## config.mk

```make
export PLATFORM = ihp-sg13g2
export DESIGN_NAME = round_controller
export DESIGN_NICKNAME = d
export VERILOG_FILES = /design/src/rtl/round_controller.sv
export SDC_FILE = /design/constraint.sdc
export NUM_CORES = 1
export LEC_CHECK = 0
export BUFFER_PORTS_ARGS = -buffer_cell sg13g2_buf_2
export CAP_MARGIN = 20
export CORE_ASPECT_RATIO = 1.1
export CORE_MARGIN = 20
export CORE_UTILIZATION = 25
export DETAILED_ROUTE_END_ITERATION = 8
export PLACE_DENSITY = 0.44
export SLEW_MARGIN = 0
export SYNTH_ARGS = -nofsm -noshare
export SYNTH_HDL_FRONTEND = slang
export SYNTH_SLANG_ARGS = --single-unit
```

## constraint.sdc

```tcl
create_clock -name clk -period 2.1 [get_ports clk]
set_clock_uncertainty 0.2 [all_clocks]
set_input_delay 0.42 -clock clk [delete_from_list [all_inputs] [get_ports clk]]
set_output_delay 0.42 -clock clk [all_outputs]
set_load 0.05 [all_outputs]
```

## src/rtl/round_controller.sv

```systemverilog
// Match-level sequencer: IDLE -> INTRO -> FIGHT -> KO -> (INTRO | MATCH_OVER), driving the health block reset and attack gating.
// Optional round timer is built only when ROUND_TIMER_EN is defined; otherwise timer reads 0 and rounds end only on KO.
module round_controller #(
    parameter int unsigned TICK_DIV      = 100_000_000,
    parameter int unsigned ROUND_TIME    = 99,
    parameter int unsigned INTRO_TICKS   = 3,
    parameter int unsigned KO_HOLD_TICKS = 2,
    parameter int unsigned ROUNDS_TO_WIN = 2,
    parameter int unsigned MAX_ROUNDS    = 5
) (
    input  logic       clk,
    input  logic       reset_n,
    input  logic       start,
    input  logic [8:0] health_1,
    input  logic [8:0] health_2,
    output logic       hm_reset,
    output logic       fight_en,
    output logic [2:0] phase,
    output logic [2:0] round_num,
    output logic [6:0] timer,
    output logic [1:0] wins_1,
    output logic [1:0] wins_2,
    output logic [1:0] round_winner,
    output logic [1:0] match_winner,
    output logic       round_done
);

    localparam int unsigned TCW     = (TICK_DIV > 1) ? $clog2(TICK_DIV) : 1;
    localparam int unsigned CNT_MAX = (INTRO_TICKS > KO_HOLD_TICKS) ? INTRO_TICKS : KO_HOLD_TICKS;
    localparam int unsigned PCW     = (CNT_MAX > 1) ? $clog2(CNT_MAX + 1) : 1;
    localparam int unsigned TMW     = 7;
    localparam int unsigned WW      = 2;
    localparam int unsigned RW      = 3;

    localparam logic [1:0] WIN_NONE = 2'b00;
    localparam logic [1:0] WIN_P1   = 2'b01;
    localparam logic [1:0] WIN_P2   = 2'b10;
    localparam logic [1:0] WIN_DRAW = 2'b11;

    typedef enum logic [2:0] {
        ST_IDLE  = 3'd0,
        ST_INTRO = 3'd1,
        ST_FIGHT = 3'd2,
        ST_KO    = 3'd3,
        ST_OVER  = 3'd4
    } state_e;

    state_e          state_q, state_d;
    logic [TCW-1:0]  tick_cnt_q, tick_cnt_d;
    logic [PCW-1:0]  pcnt_q, pcnt_d;
    logic [RW-1:0]   round_q, round_d;
    logic [WW-1:0]   wins1_q, wins1_d;
    logic [WW-1:0]   wins2_q, wins2_d;
    logic [1:0]      rwin_q, rwin_d;
    logic [1:0]      mwin_q, mwin_d;
    logic            hm_reset_q, hm_reset_d;
    logic            fight_en_q, fight_en_d;
    logic            round_done_q, round_done_d;
    logic            tick;
    logic            timeout;
    logic            ko_hit;
    logic [1:0]      ko_win;
    logic            enter_intro;

`ifdef ROUND_TIMER_EN
    logic [TMW-1:0]  timer_q, timer_d;
    assign timeout = (timer_q == '0);
    assign timer   = timer_q;
`else
    logic            unused_round_time;
    assign unused_round_time = ^TMW'(ROUND_TIME);
    assign timeout = 1'b0;
    assign timer   = '0;
`endif

    assign tick = (tick_cnt_q == TCW'(TICK_DIV - 1));

    // Round outcome: double KO, single KO, then timeout decided on remaining health.
    always_comb begin
        ko_hit = 1'b1;
        ko_win = WIN_NONE;
        if (health_1 == '0 && health_2 == '0) begin
            ko_win = WIN_DRAW;
        end else if (health_2 == '0) begin
            ko_win = WIN_P1;
        end else if (health_1 == '0) begin
            ko_win = WIN_P2;
        end else if (timeout) begin
            if (health_1 > health_2) begin
                ko_win = WIN_P1;
            end else if (health_2 > health_1) begin
                ko_win = WIN_P2;
            end else begin
                ko_win = WIN_DRAW;
            end
        end else begin
            ko_hit = 1'b0;
        end
    end

    // Next-state and registered-output logic.
    always_comb begin
        state_d      = state_q;
        pcnt_d       = pcnt_q;
        round_d      = round_q;
        wins1_d      = wins1_q;
        wins2_d      = wins2_q;
        rwin_d       = rwin_q;
        mwin_d       = mwin_q;
        round_done_d = 1'b0;
`ifdef ROUND_TIMER_EN
        timer_d      = timer_q;
`endif

        case (state_q)
            ST_IDLE, ST_OVER: begin
                if (start) begin
                    state_d = ST_INTRO;
                    wins1_d = '0;
                    wins2_d = '0;
                    round_d = RW'(1);
                end
            end
            ST_INTRO: begin
                if (tick) begin
                    if (pcnt_q <= PCW'(1)) begin
                        state_d = ST_FIGHT;
`ifdef ROUND_TIMER_EN
                        timer_d = TMW'(ROUND_TIME);
`endif
                    end else begin
                        pcnt_d = pcnt_q - PCW'(1);
                    end
                end
            end
            ST_FIGHT: begin
`ifdef ROUND_TIMER_EN
                if (tick && timer_q != '0) begin
                    timer_d = timer_q - TMW'(1);
                end
`endif
                if (ko_hit) begin
                    state_d      = ST_KO;
                    rwin_d       = ko_win;
                    round_done_d = 1'b1;
                    pcnt_d       = PCW'(KO_HOLD_TICKS);
                    if (ko_win == WIN_P1 && wins1_q < WW'(ROUNDS_TO_WIN)) begin
                        wins1_d = wins1_q + WW'(1);
                    end
                    if (ko_win == WIN_P2 && wins2_q < WW'(ROUNDS_TO_WIN)) begin
                        wins2_d = wins2_q + WW'(1);
                    end
                end
            end
            ST_KO: begin
                if (tick) begin
                    if (pcnt_q <= PCW'(1)) begin
                        if (wins1_q == WW'(ROUNDS_TO_WIN)) begin
                            state_d = ST_OVER;
                            mwin_d  = WIN_P1;
                        end else if (wins2_q == WW'(ROUNDS_TO_WIN)) begin
                            state_d = ST_OVER;
                            mwin_d  = WIN_P2;
                        end else if (round_q == RW'(MAX_ROUNDS)) begin
                            state_d = ST_OVER;
                            if (wins1_q > wins2_q) begin
                                mwin_d = WIN_P1;
                            end else if (wins2_q > wins1_q) begin
                                mwin_d = WIN_P2;
                            end else begin
                                mwin_d = WIN_DRAW;
                            end
                        end else begin
                            state_d = ST_INTRO;
                            round_d = round_q + RW'(1);
                        end
                    end else begin
                        pcnt_d = pcnt_q - PCW'(1);
                    end
                end
            end
            default: begin
                state_d = ST_IDLE;
            end
        endcase

        // Every INTRO entry restarts the health block and clears the round result.
        enter_intro = (state_d == ST_INTRO) && (state_q != ST_INTRO);
        if (enter_intro) begin
            rwin_d = WIN_NONE;
            pcnt_d = PCW'(INTRO_TICKS);
        end
        if (state_d != ST_OVER) begin
            mwin_d = WIN_NONE;
        end

        hm_reset_d = (state_d == ST_IDLE) || enter_intro;
        fight_en_d = (state_d == ST_FIGHT);
        tick_cnt_d = (state_d != state_q || tick) ? '0 : tick_cnt_q + TCW'(1);
    end

    always_ff @(posedge clk or negedge reset_n) begin
        if (!reset_n) begin
            state_q      <= ST_IDLE;
            tick_cnt_q   <= '0;
            pcnt_q       <= '0;
            round_q      <= '0;
            wins1_q      <= '0;
            wins2_q      <= '0;
            rwin_q       <= WIN_NONE;
            mwin_q       <= WIN_NONE;
            hm_reset_q   <= 1'b1;
            fight_en_q   <= 1'b0;
            round_done_q <= 1'b0;
`ifdef ROUND_TIMER_EN
            timer_q      <= '0;
`endif
        end else begin
            state_q      <= state_d;
            tick_cnt_q   <= tick_cnt_d;
            pcnt_q       <= pcnt_d;
            round_q      <= round_d;
            wins1_q      <= wins1_d;
            wins2_q      <= wins2_d;
            rwin_q       <= rwin_d;
            mwin_q       <= mwin_d;
            hm_reset_q   <= hm_reset_d;
            fight_en_q   <= fight_en_d;
            round_done_q <= round_done_d;
`ifdef ROUND_TIMER_EN
            timer_q      <= timer_d;
`endif
        end
    end

    assign phase        = state_q;
    assign round_num    = round_q;
    assign wins_1       = wins1_q;
    assign wins_2       = wins2_q;
    assign round_winner = rwin_q;
    assign match_winner = mwin_q;
    assign hm_reset     = hm_reset_q;
    assign fight_en     = fight_en_q;
    assign round_done   = round_done_q;

endmodule
```

==> results list, run 1 <==
- Dividing total power by cell area gives a power density of 382.0 nW/um^2.
- Insertion delay to the later sink of the worst-skew pair: 0.23 ns
* Worst Path Buf+Inv: 1
- Register clock-pin slew on the reported worst setup and hold paths: 0.05 ns
- After synthesis, the share of cell area in mux cells is 1.640%.
- The floorplan step defined a core boundary enclosing 17180 sq um.
- For this design the total switching power over the nets is 0.3662 mW.
* Outcome: finished clean
* Type of the worst setup path: flop to flop
- TritonCTS built the clock tree.
- Clock tree synthesis selected as its root buffer the cell sg13g2_buf_4.
* Flops & latches, synth: 46
* Leakage: 775.1 nW
- Critical Path AT: 1.67 ns
* Routed length per placed instance: 25.11 microns
* Chain of cells forming the critical path: nand4_1, or4_1, nor4_2, nand3b_1, buf_2, nor2_1
* Global-route wire length before repair: 13260 microns
- Summed over all failing endpoints, the final setup total negative slack is 0 ns.
- Max-cap viol count: 0
- In this run, the number of DRC markers left after iteration 0 of detailed routing was 76.
- Cell at the slowest stage of the critical path: sg13g2_nand4_1
- Total Die Area: 29960 sq um
- STA classifies the critical path startpoint as a flop.
- Derived from the worst setup path, the maximum achievable clock frequency is 570.4 MHz.
* Main combinational cell family by area after synthesis: simple AND/OR/NAND/NOR gates
- Max-fanout violation count: 0
* Share of cells above drive strength 1: 16.67%
* Clock share of power: 18.3%
- Maximum ir drop on the vdd rail: 0.007464 V
- Vias in the first global route: 2087
- Total of endpoints with negative setup slack in the final report: 0
- The internal power of the cells totals 1.543 mW.
- Maximum number of pins on one net before global-route repair: 9
* Overall routed net length: 8287 microns
- Min cycle time layout: 1.753 ns
- Dpl ws: 0.2218 ns
- Final non-filler cell total: 330
- Ratio of final minimum period to clock period: 83.49%
* Area fraction in compound gates after synthesis: 5.862%
- Routed vias/inst: 5.945
- After detailed routing, the Metal4 layer carries 125 microns of wire.
* RSZ-0062 raised after global routing: no
* Crit. End Element: flop
- Fill cell instance count of the final layout: 1169
- Aggregate global routing overflow: 0
* Sequential power share: 71.1%
* Cell family with most CP delay: simple AND/OR/NAND/NOR gates
* Max H-tree Level: 3
- During placement, the flow inserted port buffers numbering 37.
* Number of buffers inserted during clock tree synthesis: 9
- Count of final hold-check violations: 0
- At the pin with the least slew margin, the transition time is 0.3077 ns.
- Initial core utilization: 25.76%
- Synth Instances: 269
* Avg Synthesized Cell Area: 16.45 sq um
- The count of pins over their slew limit came to 0.
- Vias: 1962
- Slew Limit Headroom: 87.73%
* Synth unique cells: 29
- Summed over all nets, wire length on Metal3 after detailed routing comes to 3641 microns.
- Smallest setup slack after layout: 0.3468 ns
- The sequential cells in the finished layout cover a total of 2253 sq um.
- The clock passes through at most 2 buffers.
- Number of iterations in the first detailed-routing pass: 6
* Maximum fanout along the worst path: 8
* Comb pwr share: 10.6%
- The tightest min-delay check is of the flop to flop type.
- The synthesized netlist devotes 29.11% of its cell area to simple gates.
* Last weighted congestion value of the routability-driven placer: 0.5117
* Top-level I/O count: 45
- Number of cells upsized or downsized after cts: 0
- The number of hold buffers added after CTS was 0.
- For this run, the number of Yosys warnings is 1.
* Most frequent cells in the layout: sg13g2_nor2_1 (46), sg13g2_dfrbpq_1 (46), sg13g2_buf_2 (42), sg13g2_nand2_1 (19)
- Row count: 36
- Total global routing track utilization: 3.984%
* Well-tap cell count: 0
* CP required: 2.01 ns
- Xor/xnor share of the synthesized area: 8.856%
- Diode count: 0
* Leading area contributor after synthesis: sg13g2_dfrbpq_1
- For this block, wires on Metal2 add up to 4520 microns.
* Smallest hold slack: 0.08745 ns
* Highest signal layer in the routed design: Metal4
- Post-synthesis instance area: 4425 sq um
* Area growth, synth to finish: 12.96%
- The largest single stage delay on the critical path is 0.26 ns.
* Die width: 166.9 microns
- Summing the sequential cell areas from Yosys gives 50.92% of the chip area.
- The die is 179.5 microns tall.
* Net count of the finished layout: 351
- Counting every sink on the clock net gives 46.
- After clock tree synthesis, the setup repair step added 0 buffers.
* Area share of the leading cell type in the synthesized netlist: 50.92%
* Instance count after placement with tap cells included: 319
- Dominant cells by area after synthesis: sg13g2_dfrbpq_1 (51%), sg13g2_nor2_1 (7.5%), sg13g2_xor2_1 (5.9%)
* Total half-perimeter wirelength after legalization and detailed placement: 6491 microns
* Residual DRC: 0
- Area taken by multi-input logic gates: 2012 sq um
- The count of nets left with antenna violations once routing finished came out at 0.
* Antenna violations before repair: 0
- Of the total power, the share spent switching nets is 19.18%.
==> Yosys cell counts, drive strengths merged <==
| cell | n |
|---|---|
| dfrbpq | 46 |
| nor2 | 46 |
| nand2 | 19 |
| nand3 | 18 |
| xor2 | 18 |
| nand4 | 14 |
| o21ai | 14 |
| inv | 12 |
| buf | 11 |
| and2 | 9 |
| xnor2 | 9 |
| nor3 | 8 |
| nor4 | 8 |
| a21oi | 6 |
| nand2b | 5 |
| nor2b | 5 |
| and3 | 4 |
| mux2 | 4 |
| a21o | 3 |
| a221oi | 2 |
| and4 | 2 |
| nand3b | 2 |
| a22oi | 1 |
| or2 | 1 |
| or4 | 1 |
| tielo | 1 |
==> final timing paths <==
path,from,endpoint,slack (ns),cells past startpoint
worst max-delay path,tick_cnt_q[13],tick_cnt_q[6],0.35,6
worst min-delay path,match_winner[1],match_winner[1],0.09,2
worst max register to register,tick_cnt_q[13],tick_cnt_q[6],0.35,6
worst min register to register,match_winner[1],match_winner[1],0.09,2
max in group asynchronous,reset_n,tick_cnt_q[14],1.02,3
min in group asynchronous,reset_n,tick_cnt_q[3],0.25,1
==> final cells by class <==
| type | instances | area share (%) |
|---|---|---|
| Sequential cell | 46 | 45.08 |
| Multi-Input combinational cell | 199 | 40.25 |
| Clock buffer | 9 | 2.613 |
| Inverter | 12 | 1.307 |
| Timing Repair Buffer | 55 | 9.510 |
| Clock inverter | 2 | 0.2178 |
| Tie cell | 7 | 1.016 |
==> logic make-up after synthesis <==
family,count (synthesis)
flip-flops,46
other,1
buffers and inverters,23
AO/OA/AOI/OAI,26
XOR/XNOR,27
multiplexers,4
AND/OR/NAND/NOR,142
==> sequential cells by signal (all words and copies together), names as in the netlist <==
| signal | flops |
|---|---|
| round_num | 3 |
| hm_reset | 1 |
| wins_1 | 2 |
| match_winner | 2 |
| fight_en | 1 |
| round_done | 1 |
| wins_2 | 2 |
| tick_cnt_q | 27 |
| round_winner | 2 |
| pcnt_q | 2 |
| phase | 3 |
==> power by group through the flow <==
stage | combinational (mW) | sequential, mW | clock (mW)
after global routing | 0.227 | 1.36 | 0.401
after CTS | 0.205 | 1.36 | 0.366
final | 0.202 | 1.36 | 0.350
after global placement | 0.203 | 1.37 | 0
after detailed placement | 0.203 | 1.37 | 0
after floorplan | 0.131 | 1.37 | 0
==> layer usage <==
| layer | GRT usage (%) | up-vias |
|---|---|---|
| Metal1 | - | 1069 |
| Metal2 | 10.07 | 871 |
| Metal3 | 6.349 | 22 |
| Metal4 | 0 | 0 |
| Metal5 | 0 | - |
==> through the flow <==
| stage | util [%] | power (mW) | instance area [sq um] |
|---|---|---|---|
| final | 29.10 | 1.910 | 4999 |
| after global routing | 29.10 | 1.993 | 4999 |
| after floorplan | - | 1.505 | 4469 |
| after global placement | 28.27 | 1.576 | 4857 |
| after CTS | 29.10 | 1.927 | 4999 |
| after detailed placement | 28.27 | 1.575 | 4857 |
==> tightest hold or removal path, cell delays in order, from the launching register on <==
cell and delay (ns):
sg13g2_dfrbpq_1 0.18, sg13g2_nand2_1 0.04, sg13g2_o21ai_1 0.04
(Power assumes the default switching activity.)
==> inputs of run 2 (changes only) <==
==> constraint.sdc (replaced) <==
create_clock -name clk -period 1.7 [get_ports clk]
set_clock_uncertainty 0.2 [all_clocks]
set_input_delay 0.34 -clock clk [delete_from_list [all_inputs] [get_ports clk]]
set_output_delay 0.34 -clock clk [all_outputs]
set_load 0.05 [all_outputs]
==> run 2 against run 1 <==
Compared with the run above: setup slack lost 0.24 ns; core utilization increased by 1.4 points; register-to-register slack worse by 0.24 ns; die area unchanged; clock-buffer cell count unchanged; via count grew 2.5%; sequential share of layout area down 2.0 points; clock power rose by 25%; design area rose by 4.6%; hold slack better by 0.0060 ns; flip-flop and latch count stayed put; highest routed layer is now Metal5; final cell count rose by 9.1%.
==> results list, run 2 (same netlist as run 1, synthesis figures left out) <==
- Entering global routing, the biggest net connects 9 pins.
- Hold path cells: 2
* Die width: 166.9 microns
- Peak clock frequency supported by timing: 627.1 MHz
* Worst Path Buf+Inv: 1
* Slew Limit Headroom: 89.44%
- The layout has 1164 filler cells.
- The run finished with clean final reports.
- Post-route antenna net violation count: 0
* Pins over their slew limit: 0
* Vias in the first global route: 2169
- Dpl ws: -0.01769 ns
- For the worst flop-to-flop path, the logic depth is 7.
* Critical Path AT: 1.52 ns
- Number of iterations in the first detailed-routing pass: 4
* Cell area after placement: 5026 sq um
- After legalization and detailed placement, the total HPWL measured 6919 microns.
- Chip Height: 179.5 microns
* Total Die Area: 29960 sq um
- Residual DRC: 0
- Routed length per placed instance: 24.26 microns
- Row generation in the floorplan step produced 36 rows.
- The critical path crosses 7 cells after its start point.
* Setup_tns: 0 ns
- Port buffering added 37 buffers.
- Category of the worst setup path launch point: flop
- Maximum clock path buffer count: 2
* Overall routed net length: 8735 microns
- In the final design database the tool counted 381 nets.
- Clock-pin slew was measured on the worst setup and hold paths at 0.05 ns.
- Insertion delay to the later sink of the worst-skew pair: 0.23 ns
- The post-route netlist has 17.22% of its cells at a drive strength greater than 1.
- The initial antenna violation count was 0.
- Diode count: 0
- The number of clock buffers added by TritonCTS is 9.
- Maximum fanout along the worst path: 5
- The routed layout has 2012 vias.
- The max-fanout violation count was 0.
- Register-to-register setup slack: 0.11 ns
* Clock sink count: 46
- The region available for standard cell placement spans 17180 sq um.
- The smallest clock period supported by the final layout is computed as 1.595 ns.
- Ratio of final minimum period to clock period: 93.81%
- TritonCTS built the clock tree.
- Among the stages of the critical path, the cell type that occurs most often is sg13g2_nand4_1.
- Compared with the post-synthesis result, the final layout area differs by 18.20%.
- Destination of the worst register-to-register timing path: round_num[2]
- The setup path with the least slack is of type flop to flop.
- The total overflow left after global routing is 0.
* Most frequent cells in the layout: sg13g2_buf_2 (48), sg13g2_nor2_1 (46), sg13g2_dfrbpq_1 (46), sg13g2_buf_1 (37)
- Ranked by flip-flop count, first place goes to tick_cnt_q.
* Critical hold path startpoint: match_winner[1]
- The register with the most flip-flops in the layout has 27 of them.
- Slew at the pin closest to its max-slew limit: 0.2648 ns
- Crit. End Element: flop
* Cell at the slowest stage of the critical path: sg13g2_dfrbpq_1
- Total global routing track utilization: 4.160%
* Max-cap viol count: 0
- After layout, the worst setup slack is 0.1053 ns.
- For this design the top-level I/O count stands at 45.
- Initial detailed-routing violation count: 40
- For this design the static power due to leakage is 763.6 nW.
* Hold buffers post-CTS: 0
* Initial core utilization: 25.76%
* Highest cell delay on the worst timing path: 0.21 ns
- Cell family with most CP delay: simple AND/OR/NAND/NOR gates
- Routed vias/inst: 5.589
- Root buffer cell: sg13g2_buf_4
* Total of endpoints with negative setup slack in the final report: 0
* Last weighted congestion value of the routability-driven placer: 0.5115
* Design area: 5231 sq um
* Global-route wire length before repair: 13970 microns
* Smallest hold slack: 0.09349 ns
* Max H-tree Level: 3
* CP required: 1.62 ns
* Pwr per Cell Area: 458.3 nW/um^2
- The worst register-to-register path begins at tick_cnt_q[3].
- Traced cell by cell, the critical path runs through nand4_1, buf_1, nor4_2, nand4_1, nand2_2, nand4_1, mux2_1.
- Well-tap cell count: 0
- VDD sags by at most 0.007121 V.
- End of the worst hold path: match_winner[1]
- Hold Crit Class: flop to flop
- Count of final hold-check violations: 0
- Leading cell type in the layout, fill and taps excluded: sg13g2_buf_2
run 2: per-layer routing:
| metal | vias to the layer above | track usage [%] | wire, microns |
|---|---|---|---|
| Metal1 | 1127 | - | - |
| Metal3 | 17 | 6.728 | 3711 |
| Metal5 | - | 0 | 15 |
| Metal2 | 866 | 10.38 | 4923 |
| Metal4 | 2 | 0 | 85 |
run 2: tightest hold or removal path: stages (launching register included):
cell and delay (ns):
sg13g2_dfrbpq_1 0.18, sg13g2_nand2_1 0.04, sg13g2_o21ai_1 0.04
run 2: what timing repair did:
| action | 4_1_cts | 5_1_grt |
|---|---|---|
| setup endpoints to repair | 0 | 29 |
| endpoints found under the hold margin | 0 | 0 |
| gates resized for setup | 0 | 2 |
| setup buffers | 0 | 7 |
run 2: power by group:
group	internal, mW	switching (mW)
Sequential	1.60	0.0548
Combinational	0.128	0.176
Clock	0.198	0.240
Total	1.93	0.471
run 2: stage by stage:
step           util, %  power, mW  std cells
2_1_floorplan        -      1.860        275
3_3_place_gp     29.26      1.975        342
3_5_place_dp     29.26      1.977        342
4_1_cts          30.08      2.417        353
5_1_grt          30.45      2.497        360
6_report         30.45      2.397        360
run 2: final cells by class:
class | instances | area [sq um] | area share (%)
timing repair buffer | 85 | 704.0 | 13.46
tie | 7 | 50.80 | 0.9712
multi-input combinational | 199 | 2016 | 38.54
clock inverter | 2 | 10.89 | 0.2081
sequential | 46 | 2253 | 43.08
inverter | 12 | 65.32 | 1.249
clock buffer | 9 | 130.6 | 2.497
run 2: how the worst max path moves through the flow:
stage | slack (ns) | end | from
CTS | 0.06 | tick_cnt_q[22] | tick_cnt_q[3]
global route | -0.001 | fight_en | tick_cnt_q[16]
floorplan | 0.12 | tick_cnt_q[10] | phase[1]
detailed placement | -0.02 | tick_cnt_q[26] | health_1[8]
global placement | 0.02 | tick_cnt_q[22] | health_2[8]
finish | 0.11 | round_num[2] | tick_cnt_q[3]
==> inputs of run 3 (changes only) <==
--- a/config.mk
+++ b/config.mk
@@ -5,6 +5,7 @@
 export SDC_FILE = /design/constraint.sdc
 export NUM_CORES = 1
 export LEC_CHECK = 0
+export ABC_AREA = 1
 export BUFFER_PORTS_ARGS = -buffer_cell sg13g2_buf_2
 export CAP_MARGIN = 20
 export CORE_ASPECT_RATIO = 1.1
==> run 3 against run 2 <==
Compared with the run above: the run now ends with setup timing unresolved; clock power is 8.2% higher; setup slack got worse by 0.32 ns; final cell count is 19% higher; non-clock buffer count is 53 higher; synthesized cell count up 3.3%; hold slack better by 0.0084 ns; design area rose by 11%; first-iteration DRC count rose by 50%; combinational power is 61% higher; critical path type unchanged; largest power group unchanged.
==> results list, run 3 <==
- Overall routed net length: 8424 microns
- STA classifies the critical path startpoint as a flop.
- The tightest hold path in the finished design has a slack of 0.1019 ns.
- Most common library cells after synthesis: sg13g2_inv_1 (50), sg13g2_dfrbpq_1 (46), sg13g2_nor2_1 (43), sg13g2_nand2_1 (29), sg13g2_nor3_1 (28)
* Leading area contributor after synthesis: sg13g2_dfrbpq_1
* Metal4 routed WL: 113 microns
* Post-route antenna net violation count: 0
- For the worst flop-to-flop path, the logic depth is 13.
* Dominant cell type by count on the critical path: sg13g2_nor3_2
* Register-to-register setup slack: -0.21 ns
- In the final layout, the share of cells above drive strength 1 is 30.84%.
- Overall Power: 2.630 mW
- The critical path contains buffers and inverters numbering 2 combined.
- Metal2 wire length: 4892 microns
- Total length of routed Metal3 wires: 3418 microns
* Maximum number of pins on one net before global-route repair: 9
- Library cell with the highest instance count after synthesis: sg13g2_inv_1
* Flops & latches, synth: 46
* Insertion delay to the later sink of the worst-skew pair: 0.23 ns
* Flip-flop count of the largest register, all copies and words added: 27
* Leading cell type in the layout, fill and taps excluded: sg13g2_buf_1
* Count of final hold-check violations: 0
- Dpl ws: -0.2696 ns
- Among cell families on the critical path, the largest total delay comes from simple AND/OR/NAND/NOR gates.
* Final design utilization: 37.04%
- Across every metal layer, demand over resource in global routing totals 4.185%.
- VDD sags by at most 0.004694 V.
- Min cycle time layout: 1.915 ns
- Initial core utilization: 26.29%
- Slew Limit Headroom: 89.51%
* Number of buffers inserted during clock tree synthesis: 9
* Row count: 34
- The first global-routing pass estimated 13530 microns of wire.
* Hold path cells: 2
* Top_reg_cell synth: sg13g2_dfrbpq_1
* Register clock-pin slew on the reported worst setup and hold paths: 0.05 ns
* Antenna violations before repair: 0
- Diode count: 0
- Count of buffers from port buffering: 37
- The startpoint identified for the worst register-to-register timing path is tick_cnt_q[0].
- CTS tree: done
- Peak clock frequency supported by timing: 522.3 MHz
* Dominant cells by area after synthesis: sg13g2_dfrbpq_1 (55%), sg13g2_nor2_1 (7.6%), sg13g2_inv_1 (6.6%)
- By startpoint and endpoint, the worst setup path is classified as flop to flop.
- At the end of routability-driven placement, the weighted congestion stood at 0.4814.
- Residual DRC: 0
* Violations in the final reports: setup timing
- From left edge to right edge, the die measures 162.4 microns.
* Destination of the worst register-to-register timing path: tick_cnt_q[26]
- Aggregate global routing overflow: 0
- Setup violations remaining at the end of the flow were counted as 37.
* Vias: 2175
- Total Die Area: 28350 sq um
- Register name with the most flops: tick_cnt_q
* Pins over their slew limit: 0
- Data on the critical path arrives at its endpoint at 1.83 ns.
* Ratio of final minimum period to clock period: 112.6%
* Root buffer cell: sg13g2_buf_4
* RSZ-0062 raised after global routing: yes
* Highest cell delay on the worst timing path: 0.19 ns
- Routed vias/inst: 5.082
* Most frequent cells in the layout: sg13g2_buf_1 (85), sg13g2_buf_2 (50), sg13g2_dfrbpq_1 (45), sg13g2_inv_1 (43), sg13g2_nor2_1 (32)
- The H-tree generated during clock tree synthesis spans 3 levels.
* Max-cap viol count: 0
- Synth unique cells: 25
- CP required: 1.61 ns
* Critical hold path startpoint: round_winner[1]
- Setup_tns: -3.529 ns
- Vias in the first global route: 2304
- Total half-perimeter wirelength after legalization and detailed placement: 6441 microns
- For hold timing, the worst endpoint is round_winner[1].
- Maximum clock path buffer count: 2
- During I/O placement, the number of pins put on the boundary was 45.
* Post-synthesis instance area: 4119 sq um
- Sequential cells were found to cover 54.71% of the synthesized design area.
- Smallest setup slack after layout: -0.2145 ns
- Maximum fanout along the worst path: 4
- Routed length per placed instance: 19.68 microns
- A synthesized cell averages 14.82 sq um.
- The run finished, with violations left.
- The first detailed-routing pass ran for 4 iterations.
* Slew at the pin closest to its max-slew limit: 0.2631 ns
- Floorplan core area: 15670 sq um
- The floorplan step set the die height to 174.6 microns.
- Crit. End Element: flop
* Number of warnings reported in the yosys synthesis log: 1
- Pwr per Cell Area: 453.2 nW/um^2
* Leakage: 640.0 nW
- In this run, the number of DRC markers left after iteration 0 of detailed routing was 60.
- Max-fanout violation count: 0
- Well-tap cell count: 0
- Synth Instances: 278
- Chain of cells forming the critical path: nand3_1, nor3_2, nand4_1, buf_4, nor3_2, nand4_1, nor3_2, nand4_1, buf_4, nor3_2, nand3_1, nand2_1, nor2b_1
- Compared with the post-synthesis result, the final layout area differs by 40.93%.
- The clock drives 46 sinks.
- The tightest min-delay check is of the flop to flop type.
* Cell at the slowest stage of the critical path: sg13g2_dfrbpq_2
- Net count of the finished layout: 444
- Area share of the leading cell type in the synthesized netlist: 54.71%
## run 3: changes by cell type in the layout (fill, tap and decap cells not counted), moves of 12 or more
cell	previous run	this run
sg13g2_nor3_2	1	20
sg13g2_nor2_1	46	32
sg13g2_xor2_1	18	1
sg13g2_inv_1	14	43
sg13g2_nor2_2	0	12
sg13g2_buf_1	37	85
## run 3: layout make-up
type,count,area [sq um]
tie cells,7,50.80
clock buffers,14,166.9
repair buffers,138,1248
flip-flops and latches,46,2255
clock inverters,2,10.89
fillers,1035,9865
inverters,50,292.1
multi-input cells,171,1780
## run 3: worst max path at each step
stage             startpoint              to  slack [ns]  depth (start not counted)
4_1_cts        tick_cnt_q[0]  tick_cnt_q[25]       -0.19                         14
3_3_place_gp     health_2[1]    round_num[2]       -0.25                         15
2_1_floorplan  tick_cnt_q[1]  tick_cnt_q[25]       -0.28                         12
6_report       tick_cnt_q[0]  tick_cnt_q[26]       -0.21                         13
3_5_place_dp     health_2[1]    round_num[2]       -0.27                         15
5_1_grt        tick_cnt_q[0]  tick_cnt_q[26]       -0.38                         13
## run 3: kinds of logic (layout without fill, tap and decap cells)
kind of cell,after synthesis,after routing,share of synthesized area (%)
AOI/OAI and AO/OA,28,28,6.476
xor gates and xnor gates,2,2,0.7048
buffers and inverters,60,204,8.414
DFF,46,46,54.71
other,1,7,0.1762
and+or+nand+nor,141,141,29.52
## run 3: worst reg2reg max path: stages, from the launching register on
cell,delay [ns]
sg13g2_dfrbpq_2,0.19
sg13g2_nand3_1,0.12
sg13g2_nor3_2,0.11
sg13g2_nand4_1,0.14
sg13g2_buf_4,0.11
sg13g2_nor3_2,0.08
sg13g2_nand4_1,0.15
sg13g2_nor3_2,0.11
sg13g2_nand4_1,0.12
sg13g2_buf_4,0.11
sg13g2_nor3_2,0.10
sg13g2_nand3_1,0.12
sg13g2_nand2_1,0.05
sg13g2_nor2b_1,0.09
## run 3: per-layer routing
metal | vias up | GRT usage, % | share of wire (%)
Metal1 | 1216 | - | -
Metal4 | 0 | 0 | 1.3
Metal2 | 930 | 11.12 | 58
Metal5 | - | 0 | 0
Metal3 | 29 | 6.176 | 41
## run 3: stage by stage
step | instances | cell area (sq um)
after floorplan | 284 | 4164
after detailed placement | 392 | 5055
after CTS | 427 | 5514
final | 428 | 5804
after global placement | 392 | 5055
after global routing | 428 | 5804
## run 3: what timing repair did
action                                  4_1_cts  5_1_grt
endpoints found under the setup margin       39       45
hold buffers                                  0        0
pin swaps                                    16       14
gates resized for setup                      32       47
setup buffers                                28       12
## run 3: where the power goes
part,switching [mW],internal [mW]
sequential,0.0441,1.62
combinational,0.295,0.197
clock,0.244,0.231
